File: src/rtl/vid_pkt_router.sv
// Avalon-ST video ingress router.
// Classifies packets by the header type nibble: video payload goes into a
// show-ahead FIFO, control packets update the frame geometry, and all other
// packet types are discarded and counted. Each video frame's beat count is
// checked against the last good geometry, and a per-frame flow result is
// reported.
module vid_pkt_router #(
   parameter int BITWIDTH          = 32,
   parameter int FIFO_DEPTH        = 16,
   parameter int DEPTH_WIDTH       = 4,
   parameter int ALMOST_FULL_DEPTH = 14,
   parameter int PIXELS_PER_BEAT   = 1
) (
   input  logic                   clk,
   input  logic                   rst,
   input  logic [BITWIDTH-1:0]    sink_data,
   input  logic                   sink_valid,
   input  logic                   sink_sop,
   input  logic                   sink_eop,
   output logic                   sink_ready,
   output logic [BITWIDTH-1:0]    source_data,
   output logic                   source_valid,
   output logic                   source_sop,
   output logic                   source_eop,
   input  logic                   source_ready,
   output logic                   fifo_empty,
   output logic [DEPTH_WIDTH:0]   fifo_level,
   output logic [15:0]            width,
   output logic [15:0]            height,
   output logic [3:0]             interlace,
   output logic                   control_valid,
   output logic                   control_error,
   output logic [2:0]             flow_result,
   output logic                   flow_valid,
   output logic [7:0]             drop_count
);

   localparam int ENTRY_W   = BITWIDTH + 2;
   localparam int PPB_SHIFT = (PIXELS_PER_BEAT == 4) ? 2 : ((PIXELS_PER_BEAT == 2) ? 1 : 0);
   localparam logic [31:0]          PPB_ROUND = 32'(PIXELS_PER_BEAT - 1);
   localparam logic [DEPTH_WIDTH:0] AF_LEVEL  = (DEPTH_WIDTH + 1)'(ALMOST_FULL_DEPTH);
   localparam logic [DEPTH_WIDTH:0] LVL_ONE   = (DEPTH_WIDTH + 1)'(1);
   localparam logic [DEPTH_WIDTH-1:0] PTR_ONE = DEPTH_WIDTH'(1);

   typedef enum logic [1:0] {
      ST_IDLE  = 2'd0,
      ST_VIDEO = 2'd1,
      ST_CTRL  = 2'd2,
      ST_DROP  = 2'd3
   } state_t;

   state_t                 state_r;
   logic [ENTRY_W-1:0]     mem_r [FIFO_DEPTH];
   logic [ENTRY_W-1:0]     head_s;
   logic [DEPTH_WIDTH-1:0] wr_ptr_r;
   logic [DEPTH_WIDTH-1:0] rd_ptr_r;
   logic [DEPTH_WIDTH:0]   level_r;
   logic [DEPTH_WIDTH:0]   level_nxt_s;
   logic                   empty_r;
   logic                   first_r;      // next video payload beat opens the frame
   logic [31:0]            beat_cnt_r;
   logic [31:0]            cnt_after_s;
   logic [31:0]            prod_s;
   logic [31:0]            expected_s;
   logic [2:0]             video_res_s;
   logic [35:0]            shadow_r;     // {width, height, interlace} being assembled
   logic [35:0]            shadow_nxt_s;
   logic [3:0]             ctrl_cnt_r;
   logic [3:0]             ctrl_cnt_nxt_s;
   logic                   geom_valid_r;
   logic                   sink_ready_s;
   logic                   accept_s;
   logic                   push_s;
   logic                   pop_s;

   logic [15:0]            width_r;
   logic [15:0]            height_r;
   logic [3:0]             interlace_r;
   logic                   control_valid_r;
   logic                   control_error_r;
   logic [2:0]             flow_result_r;
   logic                   flow_valid_r;
   logic [7:0]             drop_count_r;

   // Handshake, FIFO level, frame-length check and control nibble assembly.
   always_comb begin
      if (state_r == ST_VIDEO) begin
         sink_ready_s = (level_r < AF_LEVEL);
      end else begin
         sink_ready_s = 1'b1;
      end
      accept_s = sink_valid & sink_ready_s;
      push_s   = accept_s & ~sink_sop & (state_r == ST_VIDEO);
      pop_s    = ~empty_r & source_ready;

      case ({push_s, pop_s})
         2'b10:   level_nxt_s = level_r + LVL_ONE;
         2'b01:   level_nxt_s = level_r - LVL_ONE;
         default: level_nxt_s = level_r;
      endcase

      prod_s      = {16'd0, width_r} * {16'd0, height_r};
      expected_s  = (prod_s + PPB_ROUND) >> PPB_SHIFT;
      cnt_after_s = beat_cnt_r + 32'd1;
      if (!geom_valid_r) begin
         video_res_s = 3'b001;
      end else if (cnt_after_s == expected_s) begin
         video_res_s = 3'b001;
      end else if (cnt_after_s < expected_s) begin
         video_res_s = 3'b010;
      end else begin
         video_res_s = 3'b100;
      end

      // Beats past the ninth payload nibble are ignored.
      if (ctrl_cnt_r < 4'd9) begin
         shadow_nxt_s   = {shadow_r[31:0], sink_data[3:0]};
         ctrl_cnt_nxt_s = ctrl_cnt_r + 4'd1;
      end else begin
         shadow_nxt_s   = shadow_r;
         ctrl_cnt_nxt_s = ctrl_cnt_r;
      end
   end

   // Packet state machine with registered geometry, status and drop count.
   always_ff @(posedge clk or negedge rst) begin
      if (!rst) begin
         state_r         <= ST_IDLE;
         first_r         <= 1'b0;
         beat_cnt_r      <= 32'd0;
         shadow_r        <= 36'd0;
         ctrl_cnt_r      <= 4'd0;
         geom_valid_r    <= 1'b0;
         width_r         <= 16'd0;
         height_r        <= 16'd0;
         interlace_r     <= 4'd0;
         control_valid_r <= 1'b0;
         control_error_r <= 1'b0;
         flow_result_r   <= 3'b000;
         flow_valid_r    <= 1'b0;
         drop_count_r    <= 8'd0;
      end else begin
         control_valid_r <= 1'b0;
         control_error_r <= 1'b0;
         flow_valid_r    <= 1'b0;

         // Payload beats of the packet in progress.
         if (accept_s && !sink_sop) begin
            case (state_r)
               ST_VIDEO: begin
                  beat_cnt_r <= cnt_after_s;
                  first_r    <= 1'b0;
                  if (sink_eop) begin
                     flow_valid_r  <= 1'b1;
                     flow_result_r <= video_res_s;
                     state_r       <= ST_IDLE;
                  end
               end
               ST_CTRL: begin
                  shadow_r   <= shadow_nxt_s;
                  ctrl_cnt_r <= ctrl_cnt_nxt_s;
                  if (sink_eop) begin
                     if (ctrl_cnt_nxt_s == 4'd9) begin
                        width_r         <= shadow_nxt_s[35:20];
                        height_r        <= shadow_nxt_s[19:4];
                        interlace_r     <= shadow_nxt_s[3:0];
                        geom_valid_r    <= 1'b1;
                        control_valid_r <= 1'b1;
                     end else begin
                        control_error_r <= 1'b1;
                     end
                     state_r <= ST_IDLE;
                  end
               end
               ST_DROP: begin
                  if (sink_eop) begin
                     state_r <= ST_IDLE;
                  end
               end
               default: begin
                  // Headerless beats in IDLE are discarded.
                  state_r <= ST_IDLE;
               end
            endcase
         end

         // A header terminates whatever was in progress and is classified now.
         if (accept_s && sink_sop) begin
            if (state_r == ST_VIDEO) begin
               flow_valid_r  <= 1'b1;
               flow_result_r <= 3'b010;
            end
            beat_cnt_r <= 32'd0;
            first_r    <= 1'b1;
            ctrl_cnt_r <= 4'd0;
            case (sink_data[3:0])
               4'h0: begin
                  if (sink_eop) begin
                     flow_valid_r  <= 1'b1;
                     flow_result_r <= 3'b010;
                     state_r       <= ST_IDLE;
                  end else begin
                     state_r <= ST_VIDEO;
                  end
               end
               4'hF: begin
                  if (sink_eop) begin
                     control_error_r <= 1'b1;
                     state_r         <= ST_IDLE;
                  end else begin
                     state_r <= ST_CTRL;
                  end
               end
               default: begin
                  if (drop_count_r != 8'hFF) begin
                     drop_count_r <= drop_count_r + 8'd1;
                  end
                  state_r <= sink_eop ? ST_IDLE : ST_DROP;
               end
            endcase
         end
      end
   end

   // FIFO pointers and occupancy.
   always_ff @(posedge clk or negedge rst) begin
      if (!rst) begin
         wr_ptr_r <= '0;
         rd_ptr_r <= '0;
         level_r  <= '0;
         empty_r  <= 1'b1;
      end else begin
         if (push_s) begin
            wr_ptr_r <= wr_ptr_r + PTR_ONE;
         end
         if (pop_s) begin
            rd_ptr_r <= rd_ptr_r + PTR_ONE;
         end
         level_r <= level_nxt_s;
         empty_r <= (level_nxt_s == '0);
      end
   end

   // FIFO storage: each entry is {eop, sop, data}.
   always_ff @(posedge clk) begin
      if (push_s) begin
         mem_r[wr_ptr_r] <= {sink_eop, first_r, sink_data};
      end
   end

   assign head_s        = mem_r[rd_ptr_r];
   assign sink_ready    = sink_ready_s;
   assign source_valid  = ~empty_r;
   assign source_data   = empty_r ? '0   : head_s[BITWIDTH-1:0];
   assign source_sop    = empty_r ? 1'b0 : head_s[BITWIDTH];
   assign source_eop    = empty_r ? 1'b0 : head_s[BITWIDTH+1];
   assign fifo_empty    = empty_r;
   assign fifo_level    = level_r;
   assign width         = width_r;
   assign height        = height_r;
   assign interlace     = interlace_r;
   assign control_valid = control_valid_r;
   assign control_error = control_error_r;
   assign flow_result   = flow_result_r;
   assign flow_valid    = flow_valid_r;
   assign drop_count    = drop_count_r;

endmodule

File: config.mk
export PLATFORM = ihp-sg13g2
export DESIGN_NAME = vid_pkt_router
export DESIGN_NICKNAME = d
export VERILOG_FILES = /design/src/rtl/vid_pkt_router.sv
export SDC_FILE = /design/constraint.sdc
export NUM_CORES = 2
export LEC_CHECK = 0
export BUFFER_PORTS_ARGS = -buffer_cell sg13g2_buf_2
export CAP_MARGIN = 20
export CELL_PAD_IN_SITES_DETAIL_PLACEMENT = 0
export CELL_PAD_IN_SITES_GLOBAL_PLACEMENT = 2
export CORE_UTILIZATION = 39
export DETAILED_ROUTE_END_ITERATION = 10
export GPL_TIMING_DRIVEN = 1
export HOLD_SLACK_MARGIN = 0.02
export PLACE_DENSITY_LB_ADDON = 0.2
export SYNTH_ARGS = -nofsm -noshare
export SYNTH_HDL_FRONTEND = slang
export SYNTH_SLANG_ARGS = --single-unit
File: constraint.sdc
create_clock -name clk -period 3.8 [get_ports clk]
set_input_delay 0.19 -clock clk [delete_from_list [all_inputs] [get_ports clk]]
set_output_delay 0.19 -clock clk [all_outputs]
set_load 0.03 [all_outputs]
File: ihp-sg13g2_excerpts/config.mk
# Some lines of ihp-sg13g2/config.mk
# A value set with ?= is a default, which the design's own settings replace.
export DONT_USE_CELLS += \
sg13g2_lgcp_1 \
sg13g2_sighold \
sg13g2_slgcp_1 \
sg13g2_dfrbp_2
export IO_PLACER_V ?= Metal2
export IO_PLACER_H ?= Metal3
export MIN_ROUTING_LAYER    ?= Metal2
export MAX_ROUTING_LAYER    ?= Metal5
File: ihp-sg13g2_excerpts/tech.lef
# Some lines of ihp-sg13g2/lef/sg13g2_tech.lef
LAYER Metal2
  TYPE ROUTING ;
  DIRECTION VERTICAL ;
  PITCH 0.48 ;
  WIDTH 0.20 ;
END Metal2
LAYER Metal3
  TYPE ROUTING ;
  DIRECTION HORIZONTAL ;
  PITCH 0.42 ;
  WIDTH 0.20 ;
END Metal3
LAYER Metal4
  TYPE ROUTING ;
  DIRECTION VERTICAL ;
  PITCH 0.48 ;
  WIDTH 0.20 ;
END Metal4
LAYER Metal5
  TYPE ROUTING ;
  DIRECTION HORIZONTAL ;
  PITCH 0.42 ;
  WIDTH 0.20 ;
END Metal5
# Some lines of ihp-sg13g2/lef/sg13g2_stdcell.lef
SITE CoreSite
  CLASS CORE ;
  SIZE 0.48 BY 3.78 ;
END CoreSite
File: ihp-sg13g2_excerpts/setRC.tcl
# Some lines of ihp-sg13g2/setRC.tcl
# Resistance in kohm and capacitance in pF, per um of wire. Final timing uses extracted values instead.
set_layer_rc -layer Metal2 -resistance 2.53519E-03 -capacitance 1.69121E-04
set_layer_rc -layer Metal3 -resistance 1.54329E-03 -capacitance 1.82832E-04
set_layer_rc -layer Metal4 -resistance 6.31424E-04 -capacitance 1.66454E-04
set_layer_rc -layer Metal5 -resistance 6.84051E-04 -capacitance 8.57431E-05
set_wire_rc -signal -resistance 2.07259E-03 -capacitance 1.73072E-04
set_wire_rc -clock -resistance 2.48603E-03 -capacitance 1.44812E-04
File: ihp-sg13g2_excerpts/cells.lib
/* Parts of the Liberty data used for synthesis and timing (excerpt, values as in the source).
   Cells: for some kinds of gate, the type with the most total area after synthesis. Some cells of
   the worst setup path after synthesis are included. Some of that path's arcs have their delay
   table, in full. Further tables are examples, with their first few index points only. Everything
   else is left out. */
/* ihp-sg13g2/lib/sg13g2_stdcell_typ_1p20V_25C.lib */
library (sg13g2_stdcell_typ_1p20V_25C) {
  delay_model : table_lookup;
  capacitive_load_unit (1,pf);
  leakage_power_unit : "1pW";
  time_unit : "1ns";
  voltage_unit : "1V";
  input_threshold_pct_fall : 50;
  input_threshold_pct_rise : 50;
  nom_temperature : 25;
  nom_voltage : 1.2;
  output_threshold_pct_fall : 50;
  output_threshold_pct_rise : 50;
  slew_lower_threshold_pct_fall : 20;
  slew_lower_threshold_pct_rise : 20;
  slew_upper_threshold_pct_fall : 80;
  slew_upper_threshold_pct_rise : 80;
  operating_conditions (sg13g2_stdcell_typ_1p20V_25C) {
    process : 1;
    temperature : 25;
    voltage : 1.2;
  }
  power_lut_template (POWER_7x7ds1) {
    variable_1 : input_transition_time;
    variable_2 : total_output_net_capacitance;
  }
  lu_table_template (TIMING_DELAY_7x7ds1) {
    variable_1 : input_net_transition;
    variable_2 : total_output_net_capacitance;
  }
  power_lut_template (passive_POWER_7x1ds1) {
    variable_1 : input_transition_time;
  }
  cell (sg13g2_buf_4) {
    area : 14.5152;
    pin (X) {
      direction : "output";
      function : "A";
      timing () {
        related_pin : "A";
        timing_sense : positive_unate;
        timing_type : combinational;
        cell_rise (TIMING_DELAY_7x7ds1) {
          index_1 ("0.0186, 0.0966, 0.174, 0.3294, 0.6408, 1.263, 2.5074");
          index_2 ("0.001, 0.0936, 0.156, 0.2592, 0.432, 0.72, 1.2");
          values ( \
            "0.0708627, 0.146472, 0.190494, 0.262318, 0.382614, 0.582578, 0.915767", \
            "0.112562, 0.189354, 0.233147, 0.305124, 0.425221, 0.625319, 0.958699", \
            "0.142069, 0.221334, 0.264958, 0.336668, 0.456993, 0.657009, 0.989728", \
            "0.186016, 0.270647, 0.313167, 0.384914, 0.504516, 0.704125, 1.03711", \
            "0.250398, 0.343617, 0.387176, 0.458528, 0.576566, 0.774763, 1.10751", \
            "0.343592, 0.452729, 0.497676, 0.567669, 0.685707, 0.882699, 1.21466", \
            "0.476174, 0.609273, 0.659483, 0.731131, 0.84833, 1.04444, 1.3752" \
          );
        }
      }
    }
    pin (A) {
      direction : "input";
      capacitance : 0.00370215;
      rise_capacitance : 0.0038592;
      fall_capacitance : 0.00354511;
    }
  }
  cell (sg13g2_dfrbpq_1) {
    area : 48.9888;
    cell_leakage_power : 510.516;
    pin (Q) {
      direction : "output";
      function : "IQ";
      timing () {
        related_pin : "CLK";
        timing_sense : non_unate;
        timing_type : rising_edge;
        cell_rise (TIMING_DELAY_7x7ds1) {
          index_1 ("0.0186, 0.0966, 0.174, 0.3294, 0.6408, 1.263, 2.5074");
          index_2 ("0.001, 0.0234, 0.039, 0.0648, 0.108, 0.18, 0.3");
          values ( \
            "0.156312, 0.221556, 0.264872, 0.336742, 0.456284, 0.655461, 0.98727", \
            "0.193883, 0.259702, 0.303134, 0.374646, 0.494267, 0.693571, 1.02603", \
            "0.219552, 0.28525, 0.328671, 0.400172, 0.519756, 0.718981, 1.05283", \
            "0.258003, 0.323679, 0.367198, 0.438686, 0.558207, 0.75734, 1.0894", \
            "0.313349, 0.378983, 0.422406, 0.494019, 0.613563, 0.812697, 1.14462", \
            "0.389671, 0.455303, 0.498808, 0.570266, 0.689911, 0.889149, 1.22102", \
            "0.492522, 0.55849, 0.601935, 0.673454, 0.793027, 0.992345, 1.32417" \
          );
        }
      }
    }
    pin (CLK) {
      direction : "input";
      capacitance : 0.00276968;
      rise_capacitance : 0.00296935;
      fall_capacitance : 0.00253673;
      internal_power () {
        rise_power (passive_POWER_7x1ds1) {
          index_1 ("0.0186, 0.0966");
          values ( \
            "0.0110468, 0.0106605" \
          );
        }
      }
    }
    pin (D) {
      direction : "input";
      capacitance : 0.00141962;
      rise_capacitance : 0.00140953;
      fall_capacitance : 0.00142972;
    }
    pin (RESET_B) {
      direction : "input";
      capacitance : 0.00508666;
      rise_capacitance : 0.00509659;
      fall_capacitance : 0.00507838;
    }
    ff (IQ,IQN) {
      clear : "RESET_B'";
      clocked_on : "CLK";
      next_state : "D";
    }
  }
  cell (sg13g2_mux2_1) {
    area : 18.144;
    cell_leakage_power : 246.339;
    pin (X) {
      direction : "output";
      function : "(!S*A0)+(S*A1)";
      internal_power () {
        related_pin : "S";
        rise_power (POWER_7x7ds1) {
          index_1 ("0.0186, 0.0966");
          index_2 ("0.001, 0.0234");
          values ( \
            "0.00907677, 0.00945737", \
            "0.00898543, 0.00934673" \
          );
        }
      }
    }
    pin (A0) {
      direction : "input";
      capacitance : 0.00278055;
      rise_capacitance : 0.00282301;
      fall_capacitance : 0.00273808;
    }
    pin (A1) {
      direction : "input";
      capacitance : 0.00288461;
      rise_capacitance : 0.0029269;
      fall_capacitance : 0.00284232;
    }
    pin (S) {
      direction : "input";
      capacitance : 0.00505031;
      rise_capacitance : 0.00509659;
      fall_capacitance : 0.00500403;
    }
  }
  cell (sg13g2_xnor2_1) {
    area : 14.5152;
    cell_leakage_power : 194.767;
    pin (Y) {
      direction : "output";
      function : "!(A^B)";
    }
    pin (A) {
      direction : "input";
      capacitance : 0.00562179;
      rise_capacitance : 0.00565498;
      fall_capacitance : 0.0055886;
    }
    pin (B) {
      direction : "input";
      capacitance : 0.00508831;
      rise_capacitance : 0.00510961;
      fall_capacitance : 0.00506701;
    }
  }
}
### Use of the excerpt's cells after synthesis

Instances and area:

| cell | count | area (um2) |
|---|---|---|
| dfrbpq_1 | 684 | 33508.3 |
| mux2_1 | 606 | 10995.3 |
| xnor2_1 | 377 | 5472.2 |
| buf_4 | 46 | 667.7 |
| other types (32) | 3039 | 32970.0 |
| total | 4752 | 83613.5 |

### Cell delays on the worst setup path before layout

Ideal clock, no wire load.

| start of the path | value |
|---|---|
| path type | register to register |
| launch clock arrival | 0.0000 ns |

Arc by arc:

| cell | timing arc | edges | slew at the input (ns) | output load (pF) | cell delay (ns) |
|---|---|---|---|---|---|
| dfrbpq_1 | CLK->Q | rise->rise | 0.0000 | 0.0387 | 0.2549 |
| buf_8 | A->X | rise->rise | 0.1644 | 0.0234 | 0.1243 |
| buf_16 | A->X | rise->rise | 0.0320 | 0.0447 | 0.0711 |
| buf_16 | A->X | rise->rise | 0.0256 | 0.0311 | 0.0653 |
| buf_4 | A->X | rise->rise | 0.0220 | 0.0305 | 0.0968 |
| nand2_1 | A->Y | rise->fall | 0.0473 | 0.0163 | 0.1073 |
| xor2_1 | A->X | fall->rise | 0.1049 | 0.0140 | 0.1693 |
| xnor2_1 | B->Y | rise->rise | 0.1464 | 0.0103 | 0.1499 |
| xnor2_1 | B->Y | rise->rise | 0.1308 | 0.0169 | 0.1887 |
| mux2_1 | S->X | rise->rise | 0.1777 | 0.0062 | 0.1540 |
| nand4_1 | B->Y | rise->fall | 0.0456 | 0.0057 | 0.1181 |
| a221oi_1 | B2->Y | fall->rise | 0.1032 | 0.0027 | 0.1531 |
| [12 not listed] | -- | -- | -- | -- | -- |
| a21oi_1 | A1->Y | fall->rise | 0.0316 | 0.0054 | 0.0775 |
| or2_1 | A->X | rise->rise | 0.0837 | 0.0027 | 0.0923 |
| buf_2 | A->X | rise->rise | 0.0242 | 0.0118 | 0.0753 |
| xor2_1 | B->X | rise->rise | 0.0362 | 0.0051 | 0.1055 |
| mux2_1 | S->X | rise->fall | 0.0723 | 0.0024 | 0.1658 |
| or4_1 | C->X | fall->fall | 0.0339 | 0.0059 | 0.1901 |
| or3_1 | A->X | fall->fall | 0.0512 | 0.0059 | 0.1605 |
| nor4_1 | B->Y | fall->rise | 0.0430 | 0.0031 | 0.1441 |
| nand4_1 | D->Y | rise->fall | 0.1181 | 0.0057 | 0.1522 |
| nand3_1 | C->Y | fall->rise | 0.1043 | 0.0060 | 0.0814 |
| a21oi_1 | B1->Y | rise->fall | 0.0599 | 0.0022 | 0.0374 |
| or2_1 | B->X | fall->fall | 0.0447 | 0.0014 | 0.0980 |

| end of the path | value |
|---|---|
| arrival | 4.1349 ns |
| required time | 3.6808 ns |
| slack | -0.4540 ns |

==> summary.md <==
| Metric | Value |
|---|---|
| Status | complete, but fails checks |
| Failing checks | max-fanout violations, negative setup slack |
| Synth Instances | 4,752 |
| CTS Buf Count | 103 |
| Worst hold margin | 0.147 ns |
| Max-cap check violation count | 0 |
| Worst Setup Slack, final | -0.590 ns |
| Crit path capture | flow_result[0] |
| Grt Metal4 use | 0.0632% |
| FP Rows | 122 |
| Fin nets | 6,632 |
| Critical path arrival | 4.63 ns |
| Cell mode on critical path | xnor2_1 |
| Largest net degree at the start of global routing | 17 |
| Share of cells above drive strength 1 | 9.39% |
| Final worst path period need | 4.39 ns |
| Cell total after placement | 6,294 |
| Via Count | 38,040 |
| Fin crit share | 116% |
| Well Taps | 0 |
| Stages on the worst setup path | 33 |
| Metal2 Use GR | 24.6% |
| Reg2Reg Setup Slack | -0.59 ns |
| Netlist cell types | 36 |
| # clock sinks | 684 |
| Slew Limit Fails | 0 |
| Initial antenna violation count | 1 |
| Worst-path clk slew | 0.03 ns |
| Number of vias per cell | 5.76 |
| Total power | 26.3 mW |
| Fmax | 228 MHz |
| DRC | 0 |
| H-tree depth | 4 |
| Leak | 7520 nW |
| Post-DP Area | 95,100 um^2 |
| Core area | 213,000 um^2 |
| Commonest non-fill, non-tap cell in the layout | buf_1 |
| Max-slew headroom | 59.2% |
| Prevailing post-synth register cell | dfrbpq_1 |
| Final HPWL from detailed placement | 149,000 um |
| CP delay by family, top | compound AO/OA/AOI/OAI gates |
| Post-synthesis cell area | 83,600 um^2 |
| Diode count | 0 |
| Final non-filler cell total | 6,604 |
| Synth Register Bits | 684 |
| CP Capture Type | flip-flop |
| Sequential-to-total area share from yosys stat | 40.1% |
| Reg2reg start | height[6] |
| CP Launch Point | height[6] |
| Worst-skew pair later-pin latency | 0.36 ns |
| Final instance area | 103,000 um^2 |
| Crit path buffers/inverters | 6 |
| IO buf count | 129 |
| WL final | 188,000 um |
| Critical path required time | 4.04 ns |
| Final hold violation count | 0 |
| RSZ-0062 raised after global routing | yes |
| Die ar. | 248,000 um^2 |
| Area contributors post-synth | dfrbpq_1, mux2_1, mux4_1 |
| R2R depth | 33 |
| Synth warn | 1 |
| Drt wl/cell | 28.4 um |
| IO Count | 130 |
| Slowest cell on the critical path | dfrbpq_2 |
| Final setup viols | 3 |
| Vias in the first global route | 39,121 |
| GRT overflow | 0 |
| Setup_tns | -1.73 ns |
| Gr busiest metal | Metal2 |
| Routability cong. | 0.467 |
| CP Class | reg -> reg |
| TritonCTS clock tree | done |
| GR Util All Layers | 9.64% |
| DR iter-0 viols | 1,682 |
| P per Cell Area | 257 nW/um^2 |
| Most frequent cells in the layout | buf_1, dfrbpq_1, mux2_1 |
| Critical path peak fanout | 8 |
| Share of the synthesized area in the top cell type | 40.1% |
| Max-fanout violation count | 1 |
| Initial Util | 39.2% |
| Peak supply drop | 9.66 mV |
| Die width | 498 um |
| Clock Path Buffers | 3 |
| Crit path largest cell delay | 0.25 ns |
| Clk_skew | 0.0314 ns |
| Worst-margin pin slew | 1.02 ns |
| Area Growth Syn to Fin | 22.7% |
| Post-synth top area cell | dfrbpq_1 |
| Clk root buf | buf_16 |
| DRT Pass-1 Iters | 5 |
| Metal3 Use GR | 14.8% |
| Syn Area/Cell | 17.6 um^2 |
| Die extent in y | 498 um |
| Startpoint Class | flip-flop |
| Worst min path class | in -> reg |
| First-pass GRT wire length | 283,000 um |
| Fill count | 12,406 |
| DRT antenna net count | 0 |
| RR Endpoint | flow_result[0] |
where the power goes:
group	internal, mW	switching, mW
logic	4.57	3.67
clock network	4.33	2.22
registers	11.1	0.462
total	20.0	6.35
how the worst min path moves through the flow:
stage,start,to,slack [ns],cells after the start
2_1_floorplan,ctrl_cnt_r[0],ctrl_cnt_r[0],0.27,2
3_3_place_gp,drop_count[3],drop_count[3],0.28,1
3_5_place_dp,drop_count[5],drop_count[5],0.29,1
4_1_cts,sink_data[1],shadow_r[1],0.03,2
5_1_grt,sink_valid,beat_cnt_r[5],0.02,4
6_report,sink_data[3],mem_r[15][3],0.15,2
per-layer routing:
layer | wire length, um | share of wire (%) | up-vias
Metal1 | - | - | 20270
Metal2 | 106000 | 56 | 17284
Metal3 | 78600 | 42 | 482
Metal4 | 3150 | 1.7 | 4
Metal5 | 44 | 0.023 | -
flip-flops by register name, summed over array words and instances (netlist names), 2 cells and up:
signal       flops
wr_ptr_r         4
fifo_level       5
ctrl_cnt_r       4
mem_r          544
height          16
shadow_r        36
rd_ptr_r         4
drop_count       8
width           16
beat_cnt_r      32
flow_result      3
interlace        4
state_r          2
per-stage QoR:
stage          worst slack, ns  util, %
2_1_floorplan           -0.270        -
3_3_place_gp            -0.780     44.6
3_5_place_dp            -0.777     44.6
4_1_cts                 -0.509     48.0
5_1_grt                 -0.937     48.1
6_report                -0.590     48.1
cell usage after synthesis (11+ instances only):
cell / count
a21o_1: 89
a21oi_1: 214
a221oi_1: 34
a22oi_1: 82
and2_1: 167
and3_1: 33
and4_1: 11
buf_1: 388
buf_2: 70
buf_4: 46
buf_8: 40
dfrbpq_1: 684
inv_1: 90
mux2_1: 606
mux4_1: 170
nand2_1: 461
nand2b_1: 62
nand3_1: 84
nand3b_1: 25
nand4_1: 80
nor2_1: 240
nor2b_1: 43
nor3_1: 59
nor4_1: 27
o21ai_1: 322
or2_1: 71
or3_1: 22
xnor2_1: 377
xor2_1: 129
area by class of cell:
cell class                      instances  area, um^2  area share [%]
Tie cell                              544        3950            3.85
Clock buffer                          114        5150            5.02
Sequential cell                       684       33600            32.7
Multi-Input combinational cell       3427       44600            43.5
Clock inverter                          1        5.44         0.00531
Inverter                               90         490           0.478
Timing Repair Buffer                 1744       14800            14.4
logic make-up (layout without fill, tap and decap cells):
group                     Yosys count  in the layout  synth area share [%]
other                               1            544               0.00868
and+or+nand+nor                  1401           1401                  14.4
DFF                               684            684                  40.1
AOI/OAI and AO/OA                 744            744                  8.87
buffers and inverters             640           1949                  6.97
muxes                             776            776                  20.9
xor gates and xnor gates          506            506                  8.78
what timing repair did:
item	CTS	global route
setup endpoints to repair	3	3
hold endpoints to repair	71	3
resized for setup	114	7
setup buffers	143	23
hold buffers	29	2
pin swaps	169	49
(Power assumes the default switching activity.)
